`src/rtl/prio_enc_arb.sv`:
```
// prio_enc_arb: sticky request accumulator with priority select and a one-deep valid/ready grant stage.
// Build option PRIO_ENC_ARB_RR_EN switches the fixed highest-index priority to a rotating search pointer.
module prio_enc_arb #(
   parameter  int WIDTH = 8,
   localparam int IDX_W = $clog2(WIDTH)
) (
   input  logic             clk,
   input  logic             rst,
   input  logic [WIDTH-1:0] req,
   input  logic             out_ready,
   output logic             out_valid,
   output logic [IDX_W-1:0] out_idx,
   output logic [WIDTH-1:0] pending,
   output logic             none_pending,
   output logic             dup_err
);

   logic [WIDTH-1:0] r_pending;
   logic             r_out_valid;
   logic [IDX_W-1:0] r_out_idx;
   logic             r_dup_err;

   logic             w_load;
   logic             w_any;
   logic             w_capture;
   logic [IDX_W-1:0] w_sel;
   logic [WIDTH-1:0] w_clr;
   logic             w_dup;

   assign w_load    = !r_out_valid || out_ready;
   assign w_any     = |r_pending;
   assign w_capture = w_load && w_any;

`ifdef PRIO_ENC_ARB_RR_EN
   logic [IDX_W-1:0] r_ptr;

   // Descending search from r_ptr with wrap-around; first hit wins.
   always_comb begin : p_sel
      int   v_j;
      logic v_found;
      v_j     = 0;
      v_found = 1'b0;
      w_sel   = '0;
      for (int k = 0; k < WIDTH; k++) begin
         v_j = int'(r_ptr) - k;
         if (v_j < 0) v_j = v_j + WIDTH;
         if (!v_found && r_pending[IDX_W'(v_j)]) begin
            w_sel   = IDX_W'(v_j);
            v_found = 1'b1;
         end
      end
   end

   always_ff @(posedge clk) begin
      if (rst) begin
         r_ptr <= IDX_W'(WIDTH - 1);
      end else if (w_capture) begin
         r_ptr <= (w_sel == '0) ? IDX_W'(WIDTH - 1) : w_sel - 1'b1;
      end
   end
`else
   // Ascending scan so the highest set index is the last assignment.
   always_comb begin : p_sel
      w_sel = '0;
      for (int i = 0; i < WIDTH; i++) begin
         if (r_pending[i]) w_sel = IDX_W'(i);
      end
   end
`endif

   assign w_clr = w_capture ? (WIDTH'(1) << w_sel) : '0;
   // A re-request of the bit being granted this cycle is a fresh request, not a duplicate.
   assign w_dup = |(req & r_pending & ~w_clr);

   always_ff @(posedge clk) begin
      if (rst) begin
         r_pending   <= '0;
         r_out_valid <= 1'b0;
         r_out_idx   <= '0;
         r_dup_err   <= 1'b0;
      end else begin
         r_pending <= (r_pending & ~w_clr) | req;
         if (w_dup) r_dup_err <= 1'b1;
         if (w_load) begin
            r_out_valid <= w_any;
            if (w_any) r_out_idx <= w_sel;
         end
      end
   end

   assign out_valid    = r_out_valid;
   assign out_idx      = r_out_idx;
   assign pending      = r_pending;
   assign dup_err      = r_dup_err;
   assign none_pending = !w_any && !r_out_valid;

endmodule

```
`config.mk`:
```
export PLATFORM = asap7
export DESIGN_NAME = prio_enc_arb
export DESIGN_NICKNAME = d
export VERILOG_FILES = /design/src/rtl/prio_enc_arb.sv
export SDC_FILE = /design/constraint.sdc
export NUM_CORES = 1
export LEC_CHECK = 0
export ABC_AREA = 1
export BUFFER_PORTS_ARGS = -buffer_cell BUFx2_ASAP7_75t_R
export CAP_MARGIN = 20
export CORE_MARGIN = 1
export CORE_UTILIZATION = 35
export CORNER = TC
export DETAILED_ROUTE_END_ITERATION = 7
export PLACE_DENSITY = 0.65
export RECOVER_POWER = 100
export SYNTH_ARGS = -nofsm -noshare
export SYNTH_HDL_FRONTEND = slang
export SYNTH_SLANG_ARGS = --single-unit
```
`constraint.sdc`:
```
# times in ps, capacitances in fF
create_clock -name clk -period 270 [get_ports clk]
set_input_delay 27 -clock clk [delete_from_list [all_inputs] [get_ports clk]]
set_output_delay 27 -clock clk [all_outputs]
set_load 1 [all_outputs]
```
======== Word-level counts from Yosys, hierarchy flattened ========
Cells that the tools add are included.
storage, ports and cells
  output and inout bits ................... 14
  input port bits ......................... 11
  word-level logic and storage cells ...... 26
  flip-flop bits (word level) ............. 13
cells by class
  reductions and logical operators ........ 8
  bitwise gates (word level) .............. 5
  multiplexer cells ....................... 8
  shifts and indexed selects .............. 1
operators with widths
  operator             number
  $and 8x8->8          3
  $mux 3               6
  $reduce_or 8->1      2
  $mux 8               1
  $not 8->8            1
  $or 8x8->8           1
  $shl 1x3->8 const A  1
  $logic_and 1x1->1    2
  $logic_not 1->1      2
  $reduce_and 2->1     1
  $logic_or 1x1->1     1
  $mux 1               1

======== Depth between registers and ports, before layout ========
Gate-level depths: netlist of run 1.
  word-level depth ........................ 12
  gate-level depth with buffers ........... 9
  gate-level depth less buffers ........... 9

======== Worst setup path before layout of run 1 ========
No wires, ideal clock.
  kind .................................... register -> register
  from .................................... reg r_pending[5], in the netlist pending[5]
  to ...................................... reg r_dup_err, in the netlist dup_err
  slack ................................... 35.5 ps
  path buffers ............................ 0
  arrival time ............................ 214.0 ps
  library setup time ...................... 20.5 ps
  cell stages (with the launch flop) ...... 10
  period minus slack after synthesis ...... 234.5 ps
  required time ........................... 249.5 ps
  cell sequence ........................... DFFHQNx1 NAND2x2 INVx4 NAND2x2 NOR3x2 NAND2x2 OAI21x1 NAND2x1 NOR2x1 AOI21x1
on the way
  word-level cells in the longest chain between the ends .. 8
  elaborated cells between the ends (all ways) .. 11
  classes of those cells .................. shift (1); mux (4); bitwise (3); reduce/logical (3)
ends and longest elaborated chain
  what                    line  RTL
  from (decl)             18    logic [WIDTH-1:0] r_pending;
  from (signal assigned)  82    r_pending <= (r_pending & ~w_clr) | req;
  $mux 3 (3 in series)    66    if (r_pending[i]) w_sel = IDX_W'(i);
  $shl 1x3->8             71    assign w_clr = w_capture ? (WIDTH'(1) << w_sel) : '0;
  $mux 8                  71
  $not 8->8               73    assign w_dup = |(req & r_pending & ~w_clr);
  $and 8x8->8 *           73
  $reduce_or 8->1 *       73
  to (signal assigned)    80    r_dup_err <= 1'b0;
  to (signal assigned)    83    if (w_dup) r_dup_err <= 1'b1;
  to (decl)               21    logic r_dup_err;
Mark *: on every way between the ends. The rest lies on a longest branch, timed or not.
A chain may end at the register's enable or synchronous reset.

======== Worst setup path in the final report of run 1 ========
  from .................................... reg r_pending[4], in the netlist pending[4]
  to ...................................... out none_pending
on the way
  word-level cells in the longest chain between the ends .. 3
ends and longest elaborated chain
  what               line  RTL
  $reduce_or 8->1    31    assign w_any = |r_pending;
  $logic_not 1->1    95    assign none_pending = !w_any && !r_out_valid;
  $logic_and 1x1->1  95
  to (decl)          14    output logic none_pending,
Every way passes these cells.

==> results of run 1 <==
==> final cells by class <==
cell class | count | area (um^2)
Fill cell | 184 | 16.0
Multi-Input combinational cell | 60 | 6.39
Sequential cell | 13 | 3.79
Timing Repair Buffer | 25 | 1.82
Tap cell | 40 | 1.17
Inverter | 23 | 1.12
Clock buffer | 4 | 0.292
==> placed cells by master (no fill, tap or decap) <==
master,count
NOR2x2,1
AND2x4,1
AOI21x1,8
OA21x2,11
AND2x2,3
NAND2x1,9
INVx3,1
AO21x1,2
OAI21x1,5
AND3x1,1
NAND2x2,5
BUFx2,29
OA211x2,1
INVx1,18
DFFHQNx1,13
AOI211x1,1
INVx4,1
NOR2x1,11
INVx2,3
NOR3x1,1
==> how the worst min path moves through the flow <==
stage	endpoint	cells after the start
after floorplan	dup_err	1
after global placement	dup_err	2
after detailed placement	pending[0]	2
after CTS	pending[0]	3
after global routing	pending[2]	2
final	pending[2]	2
==> cell families (layout without fill, tap and decap cells) <==
family / Yosys count / after routing / share of synthesized area
DFF: 13 / 13 / 0.329
and+or+nand+nor: 32 / 32 / 0.301
AOI/OAI and AO/OA: 28 / 28 / 0.270
buffers and inverters: 23 / 52 / 0.100
==> worst register-to-register path, stage delays in order (launching register included) <==
cell and delay [ps]:
DFFHQNx1 74, NAND2x2 30, INVx4 13, NAND2x2 14
NOR3x1 25, NAND2x2 27, OAI21x1 15, NAND2x1 17
NOR2x1 13, AOI21x1 12
==> power by group through the flow <==
stage               clock, mW  combinational [mW]  sequential [mW]
floorplan                   0              0.0358           0.0686
global placement            0              0.0473           0.0691
detailed placement          0              0.0476           0.0691
CTS                    0.0346              0.0479           0.0670
global route           0.0368              0.0489           0.0671
finish                 0.0341              0.0463           0.0667
==> sequential cells by signal (all words and copies together) (netlist names) <==
name,flops
dup_err,1
out_idx,3
out_valid,1
pending,8
==> layer usage <==
layer  vias to the layer above  GRT usage  wire, um
M1                         354          -         -
M2                         440     0.0947        84
M3                          39     0.0804        88
M4                          17     0.0252        17
M5                           0     0.0265        14
M6                           0          0         0
M7                           -          0         0
==> through the flow <==
stage / setup WS, ps / std cells / util / instance area, um^2 / total power [mW]
after floorplan: 35.5 / 96 / - / 11.5 / 0.104
after global placement: 23.1 / 160 / 0.471 / 14.4 / 0.116
after detailed placement: 21.8 / 160 / 0.471 / 14.4 / 0.117
after CTS: 16.4 / 165 / 0.483 / 14.8 / 0.150
after global routing: 8.36 / 165 / 0.476 / 14.6 / 0.153
final: 19.4 / 165 / 0.476 / 14.6 / 0.147
==> what timing repair did <==
item	CTS	global route
hold buffers	1	0
endpoints found under the hold margin	2	0
resized for setup	0	0
==> flow_summary.yaml, run 1 <==
synth:
  async_reset_ff_frac: 0
  synth.area.top_cells: "DFFHQNx1, OA21x2, AOI21x1, NOR2x1, NAND2x1"
  yosysUniqueCellTypes: 19
  synth_top_area_frac: 0.329
  syn_area_um2: 11.5
  ys_warn_count: 1
  synth.avg_cell_area_um2: 0.120
  ys_seq_area_frac: 0.329
  syn_nets: 107
  synth_common_cells: "INVx1, DFFHQNx1, OA21x2, NOR2x1, NAND2x1"
  synth.most_common_cell: "INVx1"
  ys.flop_type: "DFFHQNx1"
  synth_cells: 96
  ys_ff_latch: 13
  yosysTopAreaCell: "DFFHQNx1"
setup_path:
  end_kind: "output pin"
  max_stage_delay_ps: 74
  cpLargestDelayFamily: "flip-flops"
  cp_max_fo: 4
  crit_top_cell: "NAND2x2"
  crit_end: "none_pending"
  crit_arrival_ps: 224
  crit_slowest_cell: "DFFHQNx1"
  worst-r2r-setup-slack_ps: 21
  reg2reg_depth: 9
  rr_endpoint: "dup_err"
  startpoint: "pending[4]"
  cp.required_ps: 243
  crit_chain: "NAND2x2, INVx4, NAND2x2, INVx1, AND3x1, BUFx2"
  timing.rr.start: "pending[4]"
  path_class: "register to output pin"
  cp-start-kind: "register"
  worst-path-stages: 6
  critPathBufInv: 3
floorplanning:
  die_h_um: 7.74
  core_um2: 30.6
  die-area_um2: 59.8
  die_width_um: 7.74
  start_util: 0.376
  rows: 20
  ios: 25
timing:
  finClkSkew_ps: 2.63
  drv_slew: 0
  fmax_ghz: 3.99
  setup_viol: 0
  hold_viol: 0
  finalCriticalPeriod_ps: 251
  whs_ps: 6.29
  worst_pin_slew_ps: 69.5
  period_share: 0.928
  rsz0062_at_grt: "no"
  slew_headroom: 0.783
  tns_ps: 0
clock_tree:
  clockBufferDepth: 2
  cts_tree: "done"
  cts.htree.levels: 1
  cts_setup_buffers: 0
  clock-sinks: 13
  cts_buffers: 3
  path_clk_slew_ps: 25
  clk_latency_ps: 42
  cts-root-buf: "BUFx2"
finish:
  antenna_cells: 0
  area_delta_synth_final_pct: 26.6
  drive_gt1_frac: 0.448
  nets: 137
drt:
  drc: 0
  vias: 850
  drt_iter0_drc: 3
  drt-wirelength-per-cell_um: 1.24
  wirelength_um: 204
  postRouteAntennaNets: 0
  drt-pass1-iter-count: 4
  viasPerCell: 5.15
power_and_ir_drop:
  worst_ir_drop_vdd_v: 0.00579
  p_comb_frac: 0.315
  p_clk_frac: 0.232
  netSwitchingPower_mw: 0.0500
  pwr-share-seq: 0.453
  switching_share: 0.340
  leakage_nw: 10.8
  p_per_area_nw_per_um2: 10100
  p_int_mw: 0.0970
grt:
  gr-usage-all-layers: 0.0457
  grt_max_degree: 11
  grt_pass1_vias: 833
  grt_overflow: 0
  grt_pass1_wl_um: 342
hold_path:
  min-delay-path-class: "input pin to register"
  worstHoldStart: "req[2]"
place:
  portBuffers: 24
  place_hpwl_um: 171
  gp_congestion: 0.475
status:
  status: "finished clean"
flow_run:
  maxCapViolations: 0
(Power assumes the default switching activity.)
==> inputs of run 2 (changes only) <==
--- a/config.mk
+++ b/config.mk
@@ -8,11 +8,13 @@
 export ABC_AREA = 1
 export BUFFER_PORTS_ARGS = -buffer_cell BUFx2_ASAP7_75t_R
 export CAP_MARGIN = 20
+export CELL_PAD_IN_SITES_DETAIL_PLACEMENT = 2
+export CELL_PAD_IN_SITES_GLOBAL_PLACEMENT = 2
 export CORE_MARGIN = 1
-export CORE_UTILIZATION = 35
+export CORE_UTILIZATION = 31
 export CORNER = TC
 export DETAILED_ROUTE_END_ITERATION = 7
-export PLACE_DENSITY = 0.65
+export PLACE_DENSITY = 0.85
 export RECOVER_POWER = 100
 export SYNTH_ARGS = -nofsm -noshare
 export SYNTH_HDL_FRONTEND = slang
==> constraint.sdc (replaced) <==
# times in ps, capacitances in fF
create_clock -name clk -period 270 [get_ports clk]
set_input_delay 13.5 -clock clk [delete_from_list [all_inputs] [get_ports clk]]
set_output_delay 13.5 -clock clk [all_outputs]
set_load 1 [all_outputs]
==> run 2 against run 1 <==
Clock-buffer cell count unchanged. Critical path depth is 2 higher. Non-clock buffer count up 8. Die area increased by 9.5%. Via count rose by 4.5%. Sequential share of layout area is 1.3 points lower. Global-route usage is 0.69 points higher. Maximum frequency grew 0.47%. Critical path type is now register to register. Critical endpoint is now out_idx[1]. Highest routed layer unchanged.
==> flow_summary.yaml, run 2 (same netlist as run 1, synthesis figures left out) <==
setup_path:
  cp.required_ps: 310
  worst-path-stages: 8
  crit_slowest_cell: "DFFHQNx1"
  startpoint: "pending[4]"
  worst-r2r-setup-slack_ps: 21
  path_class: "register to register"
  timing.rr.start: "pending[4]"
  crit_chain: "NAND2x1, INVx4, NAND2x2, INVx1, AOI21x1, NOR2x1, AO21x1, AND2x2"
  cp_max_fo: 6
  end_kind: "register"
  reg2reg_depth: 8
  critPathBufInv: 2
  cpLargestDelayFamily: "simple AND/OR/NAND/NOR gates"
  cp-start-kind: "register"
  crit_arrival_ps: 290
  rr_endpoint: "out_idx[1]"
  crit_end: "out_idx[1]"
  max_stage_delay_ps: 70
hold_path:
  min-delay-path-class: "input pin to register"
clock_tree:
  cts-root-buf: "BUFx2"
  cts_buffers: 3
  clockBufferDepth: 2
  clk_latency_ps: 42
  cts.htree.levels: 1
  clock-sinks: 13
  path_clk_slew_ps: 25
  cts_tree: "done"
floorplanning:
  die-area_um2: 65.5
  die_h_um: 8.10
  die_width_um: 8.10
  core_um2: 35.9
  ios: 25
  rows: 22
  start_util: 0.321
place:
  portBuffers: 24
  place_inst: 164
  place_hpwl_um: 208
  gp_congestion: 0.457
  dp_slack_ps: 20.1
  place_area_um2: 14.6
grt:
  grt_pass1_vias: 999
  grt_pass1_wl_um: 433
  grt_max_degree: 11
  gr-usage-all-layers: 0.0526
  grt_overflow: 0
finish:
  antenna_cells: 0
  fillers: 255
  nets: 145
  layout_common_cells: "BUFx2, INVx1, DFFHQNx1, NOR2x1, OA21x2"
  layout_commonest_cell: "BUFx2"
  drive_gt1_frac: 0.481
  largest_reg_flops: 8
  seqCellArea_um2: 3.79
  area_delta_synth_final_pct: 33.3
  layoutNonFillerInstCount: 177
  fin_area_um2: 15.4
  multiInputGateArea_um2: 6.46
timing:
  finalCriticalPeriod_ps: 249
  rsz0062_at_grt: "no"
  fmax_ghz: 4.01
  hold_viol: 0
  fin_ws_ps: 20.6
  setup_viol: 0
  finClkSkew_ps: 2.69
  whs_ps: 2.26
  worst_pin_slew_ps: 73.2
  tns_ps: 0
  drv_slew: 0
  slew_headroom: 0.771
  period_share: 0.924
power_and_ir_drop:
  p_per_area_nw_per_um2: 9810
  leakage_nw: 11.3
  worst_ir_drop_vdd_v: 0.00252
drt:
  viasPerCell: 5.02
  drt-pass1-iter-count: 2
  drc: 0
  drt-wirelength-per-cell_um: 1.40
  dr_wl_m3_um: 122
  wl_m2_um: 94
  vias: 888
  dr_wl_m4_um: 16
  wirelength_um: 247
  drt_iter0_drc: 6
  postRouteAntennaNets: 0
flow_run:
  maxCapViolations: 0
status:
  status: "finished clean"
[run 2: changes by cell type in the layout (fill, tap and decap cells not counted), sizes merged]
cell and delta:
BUF +8
[run 2: worst register-to-register path, delay by kind of cell (launching register included)]
kind	cells	stage delay [ps]
buf+inv	2	31
simple gates	4	92
flops	1	70
compound gates	2	55
[run 2: layer usage]
layer / vias up / global-route usage / part of all wire
M7: - / 0 / 0
M3: 40 / 0.108 / 0.49
M2: 465 / 0.107 / 0.38
M6: 0 / 0 / 0
M1: 369 / - / -
M4: 14 / 0.0162 / 0.065
M5: 0 / 0.0249 / 0.053
[run 2: power by group]
part	switching, mW	internal, mW	leakage (nW)
Combinational	0.0276	0.0220	8.09
Clock	0.0195	0.0151	0.273
Sequential	0.00482	0.0615	2.98
[run 2: final cells by class]
| type | instances | area share |
|---|---|---|
| Sequential cell | 13 | 0.247 |
| Multi-Input combinational cell | 60 | 0.421 |
| Tap cell | 44 | 0.0836 |
| Timing Repair Buffer | 33 | 0.157 |
| Inverter | 23 | 0.0731 |
| Clock buffer | 4 | 0.0190 |
[run 2: how the worst min path moves through the flow]
stage,to,cells after the start,from
3_5_place_dp,dup_err,2,rst
3_3_place_gp,dup_err,2,rst
5_1_grt,dup_err,3,rst
2_1_floorplan,dup_err,1,rst
4_1_cts,dup_err,3,rst
6_report,dup_err,3,rst
[run 2: through the flow]
stage	total power, mW	util
detailed placement	0.118	0.405
CTS	0.153	0.431
finish	0.151	0.427
floorplan	0.104	-
global placement	0.117	0.405
global route	0.157	0.427
[run 2: repair_timing]
item / in CTS / in global routing
setup buffers: 0 / 0
hold buffers: 9 / 0
resized for setup: 0 / 0
hold endpoints to repair: 10 / 0
==> inputs of run 3 (changes only) <==
--- a/config.mk
+++ b/config.mk
@@ -14,8 +14,10 @@
 export CORE_UTILIZATION = 31
 export CORNER = TC
 export DETAILED_ROUTE_END_ITERATION = 7
+export HOLD_SLACK_MARGIN = 2.0
 export PLACE_DENSITY = 0.85
-export RECOVER_POWER = 100
+export RECOVER_POWER = 25
+export SLEW_MARGIN = 20
 export SYNTH_ARGS = -nofsm -noshare
 export SYNTH_HDL_FRONTEND = slang
 export SYNTH_SLANG_ARGS = --single-unit
==> run 3 against run 2 <==
Worst setup slack improved by 4.1 ps. Utilization increased by 0.65 points. Cell area increased by 1.5%. First-iteration DRC count unchanged. Clock power decreased by 2%. Non-clock buffer count increased by 2. Clock skew about the same. Die area unchanged.
==> flow_summary.yaml, run 3 (same netlist as run 1, synthesis figures left out) <==
finish:
  layout_commonest_cell: "BUFx2"
  layout_common_cells: "BUFx2, INVx1, DFFHQNx1, NOR2x1, OA21x2"
  nets: 147
  post-route-util: 0.434
  area_delta_synth_final_pct: 35.3
  largest_reg_flops: 8
  drive_gt1_frac: 0.511
  antenna_cells: 0
  fillers: 260
drt:
  vias: 887
  dr_wl_m3_um: 125
  drt-pass1-iter-count: 2
  drt-wirelength-per-cell_um: 1.40
  viasPerCell: 4.96
  dr_wl_m4_um: 18
  postRouteAntennaNets: 0
  wirelength_um: 250
  drt_iter0_drc: 6
  wl_m2_um: 93
  drc: 0
setup_path:
  reg2reg_depth: 9
  crit_arrival_ps: 278
  cp.required_ps: 302
  startpoint: "pending[5]"
  path_class: "register to register"
  timing.rr.start: "pending[5]"
  crit_end: "dup_err"
  rr_endpoint: "dup_err"
  cp_max_fo: 4
  end_kind: "register"
  cp-start-kind: "register"
  worst-r2r-setup-slack_ps: 25
power_and_ir_drop:
  p_comb_frac: 0.334
  pwr-share-seq: 0.441
  worst_ir_drop_vdd_v: 0.00248
  p_int_mw: 0.0992
  leakage_nw: 11.6
  netSwitchingPower_mw: 0.0519
  p_clk_frac: 0.225
  p_per_area_nw_per_um2: 9690
  switching_share: 0.343
timing:
  period_share: 0.909
  slew_headroom: 0.774
  rsz0062_at_grt: "no"
  drv_slew: 0
  finClkSkew_ps: 2.73
  tns_ps: 0
  hold_viol: 0
  worst_pin_slew_ps: 72.4
  setup_viol: 0
  finalCriticalPeriod_ps: 245
  fmax_ghz: 4.08
clock_tree:
  clk_latency_ps: 42
  cts.htree.levels: 1
  cts_tree: "done"
  cts_buffers: 3
  cts-root-buf: "BUFx2"
  clock-sinks: 13
  path_clk_slew_ps: 25
  clockBufferDepth: 2
floorplanning:
  rows: 22
  die-area_um2: 65.5
  ios: 25
  die_width_um: 8.10
  core_um2: 35.9
  start_util: 0.321
  die_h_um: 8.10
flow_run:
  maxCapViolations: 0
grt:
  gr-usage-all-layers: 0.0534
  grt_max_degree: 11
  grt_pass1_vias: 1013
  grt_pass1_wl_um: 440
  grt_overflow: 0
place:
  place_hpwl_um: 208
  gp_congestion: 0.457
  portBuffers: 24
hold_path:
  min-delay-path-class: "input pin to register"
status:
  status: "finished clean"
## run 3: area by class of cell
type / count / area, um^2 / area share
Sequential cell: 13 / 3.79 / 0.243
Multi-Input combinational cell: 60 / 6.52 / 0.418
Inverter: 23 / 1.15 / 0.0739
Tap cell: 44 / 1.28 / 0.0823
Clock buffer: 4 / 0.292 / 0.0187
Timing Repair Buffer: 35 / 2.55 / 0.164
## run 3: per-layer routing
layer	share of wire	global-route usage	vias to the layer above
M3	0.50	0.111	39
M5	0.052	0.0249	0
M7	0	0	-
M2	0.37	0.105	461
M1	-	-	373
M6	0	0	0
M4	0.072	0.0187	14
## run 3: repair_timing
action / 4_1_cts / 5_1_grt
gates resized for setup: 0 / 0
hold buffers: 11 / 0
hold endpoints to repair: 10 / 0
setup buffers: 0 / 0
## run 3: power groups by stage
stage	Sequential, mW	Combinational [mW]	Clock, mW
after floorplan	0.0686	0.0358	0
after global placement	0.0690	0.0477	0
after detailed placement	0.0691	0.0485	0
after CTS	0.0669	0.0514	0.0351
after global routing	0.0671	0.0536	0.0376
final	0.0667	0.0505	0.0339
## run 3: how the worst min path moves through the flow
stage | from | end | slack (ps) | cells past startpoint
finish | req[2] | pending[2] | 11 | 3
global route | req[2] | pending[2] | 9 | 3
CTS | req[0] | pending[0] | 8 | 4
detailed placement | rst | dup_err | 36 | 2
global placement | rst | dup_err | 36 | 2
floorplan | rst | dup_err | 8 | 1
## run 3: critical path, stage by stage, from the launching register on
cell and delay (ps):
DFFHQNx1 77, NAND2x2 28, INVx4 13, NAND2x2 17, NOR3x2 20, NAND2x2 24, OAI21x1 14, NAND2x1 16
NOR2x1 12, AOI21x1 12
## run 3: per-stage QoR
stage	setup WS (ps)	hold WS [ps]	instance area [um^2]	power [mW]	std cells
after floorplan	35.5	8.21	11.5	0.104	96
after global placement	22.4	35.9	14.6	0.117	164
after detailed placement	20.1	35.9	14.6	0.118	164
after CTS	21.5	8.38	15.6	0.153	179
after global routing	10.9	8.65	15.6	0.158	179
final	24.7	10.9	15.6	0.151	179
